### src/rtl/ws2812_pkg.sv
// Shared WS2812 definitions: default line timing, ns-to-tick conversion and
// the receive FSM state encoding used by the decoder.
package ws2812_pkg;

  localparam int DEF_CLK_FREQ_KHZ      = 10000;
  localparam int DEF_T_HI_THRESHOLD_NS = 500;
  localparam int DEF_T_HI_MIN_NS       = 200;
  localparam int DEF_T_HI_MAX_NS       = 1000;
  localparam int DEF_T_RESET_NS        = 50000;

  localparam logic [1:0] ST_WAIT_RESET = 2'd0;
  localparam logic [1:0] ST_IDLE       = 2'd1;
  localparam logic [1:0] ST_HIGH       = 2'd2;
  localparam logic [1:0] ST_LOW        = 2'd3;

  // Whole clock periods contained in ns (truncating).
  function automatic int ns_to_ticks(input int ns, input int clk_freq_khz);
    return ns / (1000000 / clk_freq_khz);
  endfunction

endpackage

### src/rtl/ws2812_input_sync.sv
// Two-flop synchronizer for the WS2812 line; with WS2812_DECODER_GLITCH_FILTER_EN
// a filter stage only lets the line change after two agreeing synchronized samples.
module ws2812_input_sync
  import ws2812_pkg::*;
(
  input  logic clk,
  input  logic rst_n,
  input  logic async_i,
  output logic line_o
);

  logic meta_q;
  logic sync_q;

  // NOTE: sequential state is updated with <= so every flop samples the pre-edge value.
  always_ff @(posedge clk) begin
    if (!rst_n) begin
      meta_q <= 1'b0;
      sync_q <= 1'b0;
    end else begin
      meta_q <= async_i;
      sync_q <= meta_q;
    end
  end

`ifdef WS2812_DECODER_GLITCH_FILTER_EN
  logic sync_prev_q;
  logic hold_q;
  logic line_d;

  // NOTE: a default before the conditional keeps this combinational block latch-free.
  always_comb begin
    line_d = hold_q;
    if (sync_q == sync_prev_q) line_d = sync_q;
  end

  always_ff @(posedge clk) begin
    if (!rst_n) begin
      sync_prev_q <= 1'b0;
      hold_q      <= 1'b0;
    end else begin
      sync_prev_q <= sync_q;
      hold_q      <= line_d;
    end
  end

  assign line_o = line_d;
`else
  assign line_o = sync_q;
`endif

endmodule

### src/rtl/ws2812_unipolar_rz_decoder.sv
// WS2812 receive decoder: measures each high pulse, emits one bit per pulse and
// flags reset gaps and malformed pulses. Optional WS2812_DECODER_GLITCH_FILTER_EN.
module ws2812_unipolar_rz_decoder
  import ws2812_pkg::*;
#(
  parameter int CLK_FREQ_KHZ      = DEF_CLK_FREQ_KHZ,
  parameter int T_HI_THRESHOLD_NS = DEF_T_HI_THRESHOLD_NS,
  parameter int T_HI_MIN_NS       = DEF_T_HI_MIN_NS,
  parameter int T_HI_MAX_NS       = DEF_T_HI_MAX_NS,
  parameter int T_RESET_NS        = DEF_T_RESET_NS
) (
  input  logic clk,
  input  logic rst_n,
  input  logic encoded_input,
  output logic databit,
  output logic data_valid,
  output logic reset_detected,
  output logic pulse_error
);

  localparam int T_HI_THRESHOLD_TICKS = ns_to_ticks(T_HI_THRESHOLD_NS, CLK_FREQ_KHZ);
  localparam int T_HI_MIN_TICKS       = ns_to_ticks(T_HI_MIN_NS, CLK_FREQ_KHZ);
  localparam int T_HI_MAX_TICKS       = ns_to_ticks(T_HI_MAX_NS, CLK_FREQ_KHZ);
  localparam int T_RESET_TICKS        = ns_to_ticks(T_RESET_NS, CLK_FREQ_KHZ);
  localparam int CNT_W                = $clog2(T_RESET_TICKS + 1);

  localparam logic [CNT_W-1:0] CNT_ONE   = CNT_W'(1);
  localparam logic [CNT_W-1:0] CNT_MAX   = '1;
  localparam logic [CNT_W-1:0] CNT_RESET = CNT_W'(T_RESET_TICKS);
  localparam logic [CNT_W-1:0] CNT_HI_OV = CNT_W'(T_HI_MAX_TICKS + 1);
  localparam logic [CNT_W-1:0] CNT_HI_MN = CNT_W'(T_HI_MIN_TICKS);
  localparam logic [CNT_W-1:0] CNT_HI_TH = CNT_W'(T_HI_THRESHOLD_TICKS);

  logic             line;
  logic             line_prev_q;
  logic             rise, fall;
  logic [1:0]       state_q, state_d;
  logic [CNT_W-1:0] cnt_q, cnt_d, cnt_inc;
  logic             databit_q, databit_d;
  logic             valid_q, valid_d;
  logic             rst_det_q, rst_det_d;
  logic             err_q, err_d;

  ws2812_input_sync u_sync (
    .clk     (clk),
    .rst_n   (rst_n),
    .async_i (encoded_input),
    .line_o  (line)
  );

  assign rise    = line & ~line_prev_q;
  assign fall    = ~line & line_prev_q;
  assign cnt_inc = (cnt_q == CNT_MAX) ? cnt_q : cnt_q + CNT_ONE;

  always_comb begin
    state_d   = state_q;
    cnt_d     = cnt_q;
    databit_d = databit_q;
    valid_d   = 1'b0;
    rst_det_d = 1'b0;
    err_d     = 1'b0;
    case (state_q)
      ST_WAIT_RESET: begin
        if (line) begin
          cnt_d = '0;
        end else begin
          cnt_d = cnt_inc;
          if (cnt_inc == CNT_RESET) begin
            rst_det_d = 1'b1;
            state_d   = ST_IDLE;
          end
        end
      end
      ST_IDLE: begin
        if (rise) begin
          cnt_d   = CNT_ONE;
          state_d = ST_HIGH;
        end
      end
      ST_HIGH: begin
        // Overlong pulses are rejected as soon as they exceed the max, not at the fall.
        if (line) begin
          cnt_d = cnt_inc;
          if (cnt_inc == CNT_HI_OV) begin
            err_d   = 1'b1;
            cnt_d   = '0;
            state_d = ST_WAIT_RESET;
          end
        end else if (fall) begin
          if (cnt_q < CNT_HI_MN) begin
            err_d   = 1'b1;
            cnt_d   = '0;
            state_d = ST_WAIT_RESET;
          end else begin
            databit_d = (cnt_q >= CNT_HI_TH);
            valid_d   = 1'b1;
            cnt_d     = CNT_ONE;
            state_d   = ST_LOW;
          end
        end
      end
      ST_LOW: begin
        if (rise) begin
          cnt_d   = CNT_ONE;
          state_d = ST_HIGH;
        end else if (!line) begin
          cnt_d = cnt_inc;
          if (cnt_inc == CNT_RESET) begin
            rst_det_d = 1'b1;
            state_d   = ST_IDLE;
          end
        end
      end
      default: begin
        cnt_d   = '0;
        state_d = ST_WAIT_RESET;
      end
    endcase
  end

  always_ff @(posedge clk) begin
    if (!rst_n) begin
      state_q     <= ST_WAIT_RESET;
      cnt_q       <= '0;
      line_prev_q <= 1'b0;
      databit_q   <= 1'b0;
      valid_q     <= 1'b0;
      rst_det_q   <= 1'b0;
      err_q       <= 1'b0;
    end else begin
      state_q     <= state_d;
      cnt_q       <= cnt_d;
      line_prev_q <= line;
      databit_q   <= databit_d;
      valid_q     <= valid_d;
      rst_det_q   <= rst_det_d;
      err_q       <= err_d;
    end
  end

  assign databit        = databit_q;
  assign data_valid     = valid_q;
  assign reset_detected = rst_det_q;
  assign pulse_error    = err_q;

endmodule
### config.mk
export PLATFORM = asap7
export DESIGN_NAME = ws2812_unipolar_rz_decoder
export DESIGN_NICKNAME = d
export VERILOG_FILES = /design/src/rtl/ws2812_pkg.sv /design/src/rtl/ws2812_input_sync.sv /design/src/rtl/ws2812_unipolar_rz_decoder.sv
export SDC_FILE = /design/constraint.sdc
export NUM_CORES = 1
export LEC_CHECK = 0
export BUFFER_PORTS_ARGS = -buffer_cell BUFx2_ASAP7_75t_R
export CAP_MARGIN = 0
export CORE_MARGIN = 0.75
export CORE_UTILIZATION = 64
export CORNER = WC
export CTS_CLUSTER_SIZE = 40
export DETAILED_ROUTE_END_ITERATION = 8
export GPL_ROUTABILITY_DRIVEN = 0
export PLACE_DENSITY = 0.92
export SLEW_MARGIN = 20
export SYNTH_ARGS = -nofsm -noshare
export SYNTH_HDL_FRONTEND = slang
export SYNTH_SLANG_ARGS = --single-unit
### constraint.sdc
# times in ps, capacitances in fF
create_clock -name clk -period 635 [get_ports clk]
set_input_delay 190.5 -clock clk [delete_from_list [all_inputs] [get_ports clk]]
set_output_delay 190.5 -clock clk [all_outputs]
set_load 2 [all_outputs]
* Word-level counts from Yosys, hierarchy flattened
Index checks and enable logic that the tools add are counted. W data, S select, Z words.
Cells by class: bitwise operators 8, reduce and logical (&&, ||, !) cells 6, add/subtract/negate cells 1, equality and inequality tests 10, mux-type cells 28, magnitude comparators 2
Operators with widths (count):
- $mux W9 | 8
- $pmux W9 S4 | 1
- $eq A9 B9 Y1 const B | 2
- $mux W2 | 8
- $add A9 B1 Y9 const B | 1
- $eq A9 B4 Y1 const B | 1
- $ge A9 B3 Y1 const B | 1
- $lt A9 B2 Y1 const B | 1
- $mux W1 | 9
- $pmux W2 S4 | 1
- $ne A3 B3 Y1 const B | 2
- $not A1 Y1 | 6
- $reduce_and A3 Y1 | 2
- $eq A2 B2 Y1 const B | 2
- $reduce_and A4 Y1 | 1
- $reduce_or A4 Y1 | 1
- $ne A3 B2 Y1 const B | 1
- $and A1 B1 Y1 | 2
- $eq A2 B1 Y1 const B | 1
- $logic_not A2 Y1 | 1
- $ne A2 B2 Y1 const B | 1
- $pmux W1 S2 | 1
- $reduce_and A2 Y1 | 1
Word-level totals: flip-flop bits (word level) 18, logic and storage cells 64, bits of input ports 3, output and inout port bits 4

* Depth between registers and ports, before layout
word-level depth 7, depth in mapped cells 8

* Hierarchy
Synthesis repeated with hierarchy kept, for this count alone.
Unflattened totals: cell total of the unflattened synthesis 132, area total of the unflattened synthesis 16.505 um^2
Modules (own cells, without submodules):
- ws2812_unipolar_rz_decoder | area an instance 15.528 um^2, cells each 126, seq. area each 4.666 um^2, instances 1
- ws2812_input_sync | area an instance 0.977 um^2, cells each 6, seq. area each 0.583 um^2, instances 1

* Least setup slack after synthesis
No wires, ideal clock.
path kind register to register, from register cnt_q[1], to register state_q[0], data required time 607.4 ps, setup time 27.6 ps, period minus slack after synthesis 435.3 ps, arrival time 407.8 ps, buffers on the path 2, path slack 199.7 ps, stages on the path, launching flop included 9, cell sequence DFFHQNx1 BUFx6f XNOR2x2 AND5x1 AND5x1 AO21x1 OA21x2 OA211x2 BUFx2
On the way: cells in the longest elaborated chain, start to end 7, elaborated cells on any way between the ends 15
Ends and longest elaborated chain:
- start, declared | line ws2812_unipolar_rz_decoder.sv:38 | logic [CNT_W-1:0] cnt_q, cnt_d, cnt_inc;
- start signal, assigned | line ws2812_unipolar_rz_decoder.sv:132 | cnt_q <= cnt_d;
- $add A9 B1 Y9 or $eq A9 B9 Y1 (tied branches) | line ws2812_unipolar_rz_decoder.sv:53 | assign cnt_inc = (cnt_q == CNT_MAX) ? cnt_q : cnt_q + CNT_ONE;
- $mux W9 | line ws2812_unipolar_rz_decoder.sv:53
- $eq A9 B9 Y1 | line ws2812_unipolar_rz_decoder.sv:68, ws2812_unipolar_rz_decoder.sv:108
- $mux W2 (3 in series)
- $pmux W2 S4 | line ws2812_unipolar_rz_decoder.sv:62 | case (state_q)
- end signal, assigned | line ws2812_unipolar_rz_decoder.sv:131 | state_q <= state_d;
- end, declared | line ws2812_unipolar_rz_decoder.sv:37 | logic [1:0] state_q, state_d;
Parallel ways exist; a longest one is shown, timed or not. The select of a mux whose other input is x is not followed. A chain may end at the register's enable or synchronous reset.

* Final worst setup path
from register cnt_q[1], to register cnt_q[6]
On the way: cells in the longest elaborated chain, start to end 6, elaborated cells on any way between the ends 10
Ends and longest elaborated chain:
- $add A9 B1 Y9 or $eq A9 B9 Y1 (tied branches) | line ws2812_unipolar_rz_decoder.sv:53
- $mux W9 * | line ws2812_unipolar_rz_decoder.sv:53
- $eq A9 B4 Y1 | line ws2812_unipolar_rz_decoder.sv:84 | if (cnt_inc == CNT_HI_OV) begin
- $mux W9 | line ws2812_unipolar_rz_decoder.sv:84
- $mux W9 | line ws2812_unipolar_rz_decoder.sv:82 | if (line) begin
- $pmux W9 S4 * | line ws2812_unipolar_rz_decoder.sv:62
Every way passes the cells marked *; elsewhere a longest branch is shown, timed or not. The select of a mux whose other input is x is not followed.

==> flow_summary.ini <==
[run_status]
status = completed

[synthesis]
async_flop_share = 0
synth.top_cell.area_share = 0.3020
synth-simple-area-share = 0.2970
synth_compound_area_frac = 0.2701
ys.flop_type = DFFHQNx1
synth_xor_area_frac = 0.01846
ys_seq_area_frac = 0.3020
synth_fa_ha_area_frac = 0
yosys_warnings = 1
syn_area_um2 = 17.38
synth_top_area_cell = DFFHQNx1
post_synth_num_cell_types = 27
synth_comb_area_leader = simple AND/OR/NAND/NOR gates
synth.net_count = 153
synth.avg_cell_area_um2 = 0.1159
synth-seq-cells = 18
syn_inst = 150
synthTopCellsByArea = DFFHQNx1, OA21x2, NOR2x1

[clock_tree]
clk_pin_slew_ps = 50
root_buffer = BUFx2
cts_resized = 0
cts_tree = built
numCtsBuffers = 3
cts_setup_buffers = 0
htree_num_levels = 1
cts_buffer_depth = 2
cts_hold_buf = 0
cts.sinks = 18
clock_latency_ps = 68

[finish]
design_area_um2 = 18.14
multiInputGateArea_um2 = 10.18
fin_nets = 151
antennaDiodeCount = 0
drive_above_1_share = 0.3265
syn_to_final_growth_pct = 4.364
fillers = 137
final-seq-area_um2 = 5.249

[drt]
vias = 1283
routed_via_density = 6.935
m3RoutedLength_um = 153
wl_m4_um = 27
drt_iter0_drc = 47
wl_um = 289
first_pass_iters = 3
wl_m2_um = 101
drc_errors = 0
detail_route.wl_per_cell_um = 1.562
detail-route-antenna-nets = 0

[worst_setup_path]
crit_type = flop to flop
worstPathArrival_ps = 508
startpoint_type = flop
reg2reg_depth = 6
required_ps = 684
crit_fanout = 8
endpoint_kind = flop

[power]
vdd_ir_drop_max_uv = 1544
power.density_nw_per_um2 = 2608
power_leakage_nw = 242.7

[sta]
skew_ps = 5.477
period_minus_slack_ps = 458.6
report.final.hold_viol_count = 0
finalCritPeriodShare = 0.7222
rsz0062_at_grt = no
fin_setup_tns_ps = 0
fmaxAchievable_ghz = 2.181
setup_viol = 0
max-slew-margin-rel = 0.4723
finalMaxSlewViolations = 0
max_slew.worst_pin.slew_ps = 168.9

[flow_run]
maxCapViolations = 0

[die]
die-area_um2 = 45.04
ios = 7
fp.dieW_um = 6.711
die_height_um = 6.711
start_util = 0.6535
fp-row-count = 19
coreArea_um2 = 26.59

[place]
dp_hpwl_um = 220.5
dpl_cell_area_um2 = 17.80
io_buffers = 6

[global_route]
grt-ovfl-total = 0
grt_start_max_net_pins = 19
grt_pass1_wl_um = 506
grt_usage = 0.09106
grt_pass1_vias = 1169

[hold_path]
holdPathStages = 2
hold_class = flop to flop
==> final timing paths <==
| path | start | to | slack [ps] |
|---|---|---|---|
| min reg2reg | u_sync.meta_q | u_sync.line_o | 91 |
| max reg2reg | cnt_q[1] | cnt_q[6] | 176 |
| max | cnt_q[1] | cnt_q[6] | 176 |
| min | u_sync.meta_q | u_sync.line_o | 91 |
==> where the power goes <==
part	leakage, nW	switching [mW]	internal (mW)
Sequential	46.5	0.00113	0.0268
Clock	4.71	0.00846	0.00603
Combinational	192	0.00205	0.00258
==> placed cells by master (no fill, tap or decap) <==
cell type / n
DFFHQNx1: 18
NAND2x1: 7
OR3x1: 7
AND2x2: 8
BUFx2: 9
XNOR2x2: 1
NAND3x1: 1
AO32x1: 2
NOR3x1: 1
AND5x1: 4
OA22x2: 5
OR2x4: 1
OR5x1: 1
NOR2x1: 14
AND3x1: 8
XOR2x2: 1
OAI21x1: 1
AOI21x1: 4
OA211x2: 5
AO221x1: 1
OA21x2: 16
BUFx4f: 1
INVx1: 19
AO21x1: 9
OR2x2: 1
AND4x1: 2
==> layer usage <==
layer	share of wire	track usage
M2	0.35	0.2023
M3	0.53	0.1954
M4	0.093	0.01566
M5	0.021	0.02738
M6	0	0
M7	0	0
==> sequential cells by signal (all words and copies together), names as in the netlist <==
register and flops:
databit 1, u_sync.meta_q 1, u_sync.line_o 1, pulse_error 1, state_q 2, reset_detected 1, data_valid 1, cnt_q 9
line_prev_q 1
==> metrics by stage <==
stage                       util  std cells  power [mW]  setup slack, ps  hold WS, ps
after floorplan                -        150     0.03364            199.7        90.05
after global placement    0.6694        181     0.03376            190.5        90.87
after detailed placement  0.6694        181     0.03392            184.9        91.38
after CTS                 0.6820        185     0.04727            177.8        91.58
after global routing      0.6820        185     0.04872            165.6        96.53
final                     0.6820        185     0.04731            176.4        90.87
==> area by class of cell <==
| cell class | count | share of cell area |
|---|---|---|
| clock buffers | 4 | 0.01849 |
| inverters | 19 | 0.04582 |
| flip-flops and latches | 18 | 0.2894 |
| well taps | 38 | 0.06109 |
| multi-input cells | 100 | 0.5611 |
| repair buffers | 6 | 0.02412 |
==> cell usage after synthesis, drive strengths merged, types with 2 or more instances <==
master / number
AND3: 8
AND2: 8
NOR2: 14
OA211: 5
OR2: 2
AND5: 4
OR3: 7
OA22: 5
BUF: 13
NAND2: 7
OA21: 16
AO21: 9
INV: 19
AOI21: 4
AND4: 2
DFFHQN: 18
AO32: 2
==> critical path, cell delays in order (launching register included) <==
cell and delay (ps):
DFFHQNx1 125, OR5x1 116, NOR2x1 43, AND3x1 60
AO21x1 32, OA22x2 32, OA21x2 30
==> cell families after synthesis <==
group | Yosys count
and+or+nand+nor | 55
AOI/OAI and AO/OA | 43
buffers and inverters | 32
DFF | 18
xor gates and xnor gates | 2
Power figures use the tool's default switching activity.
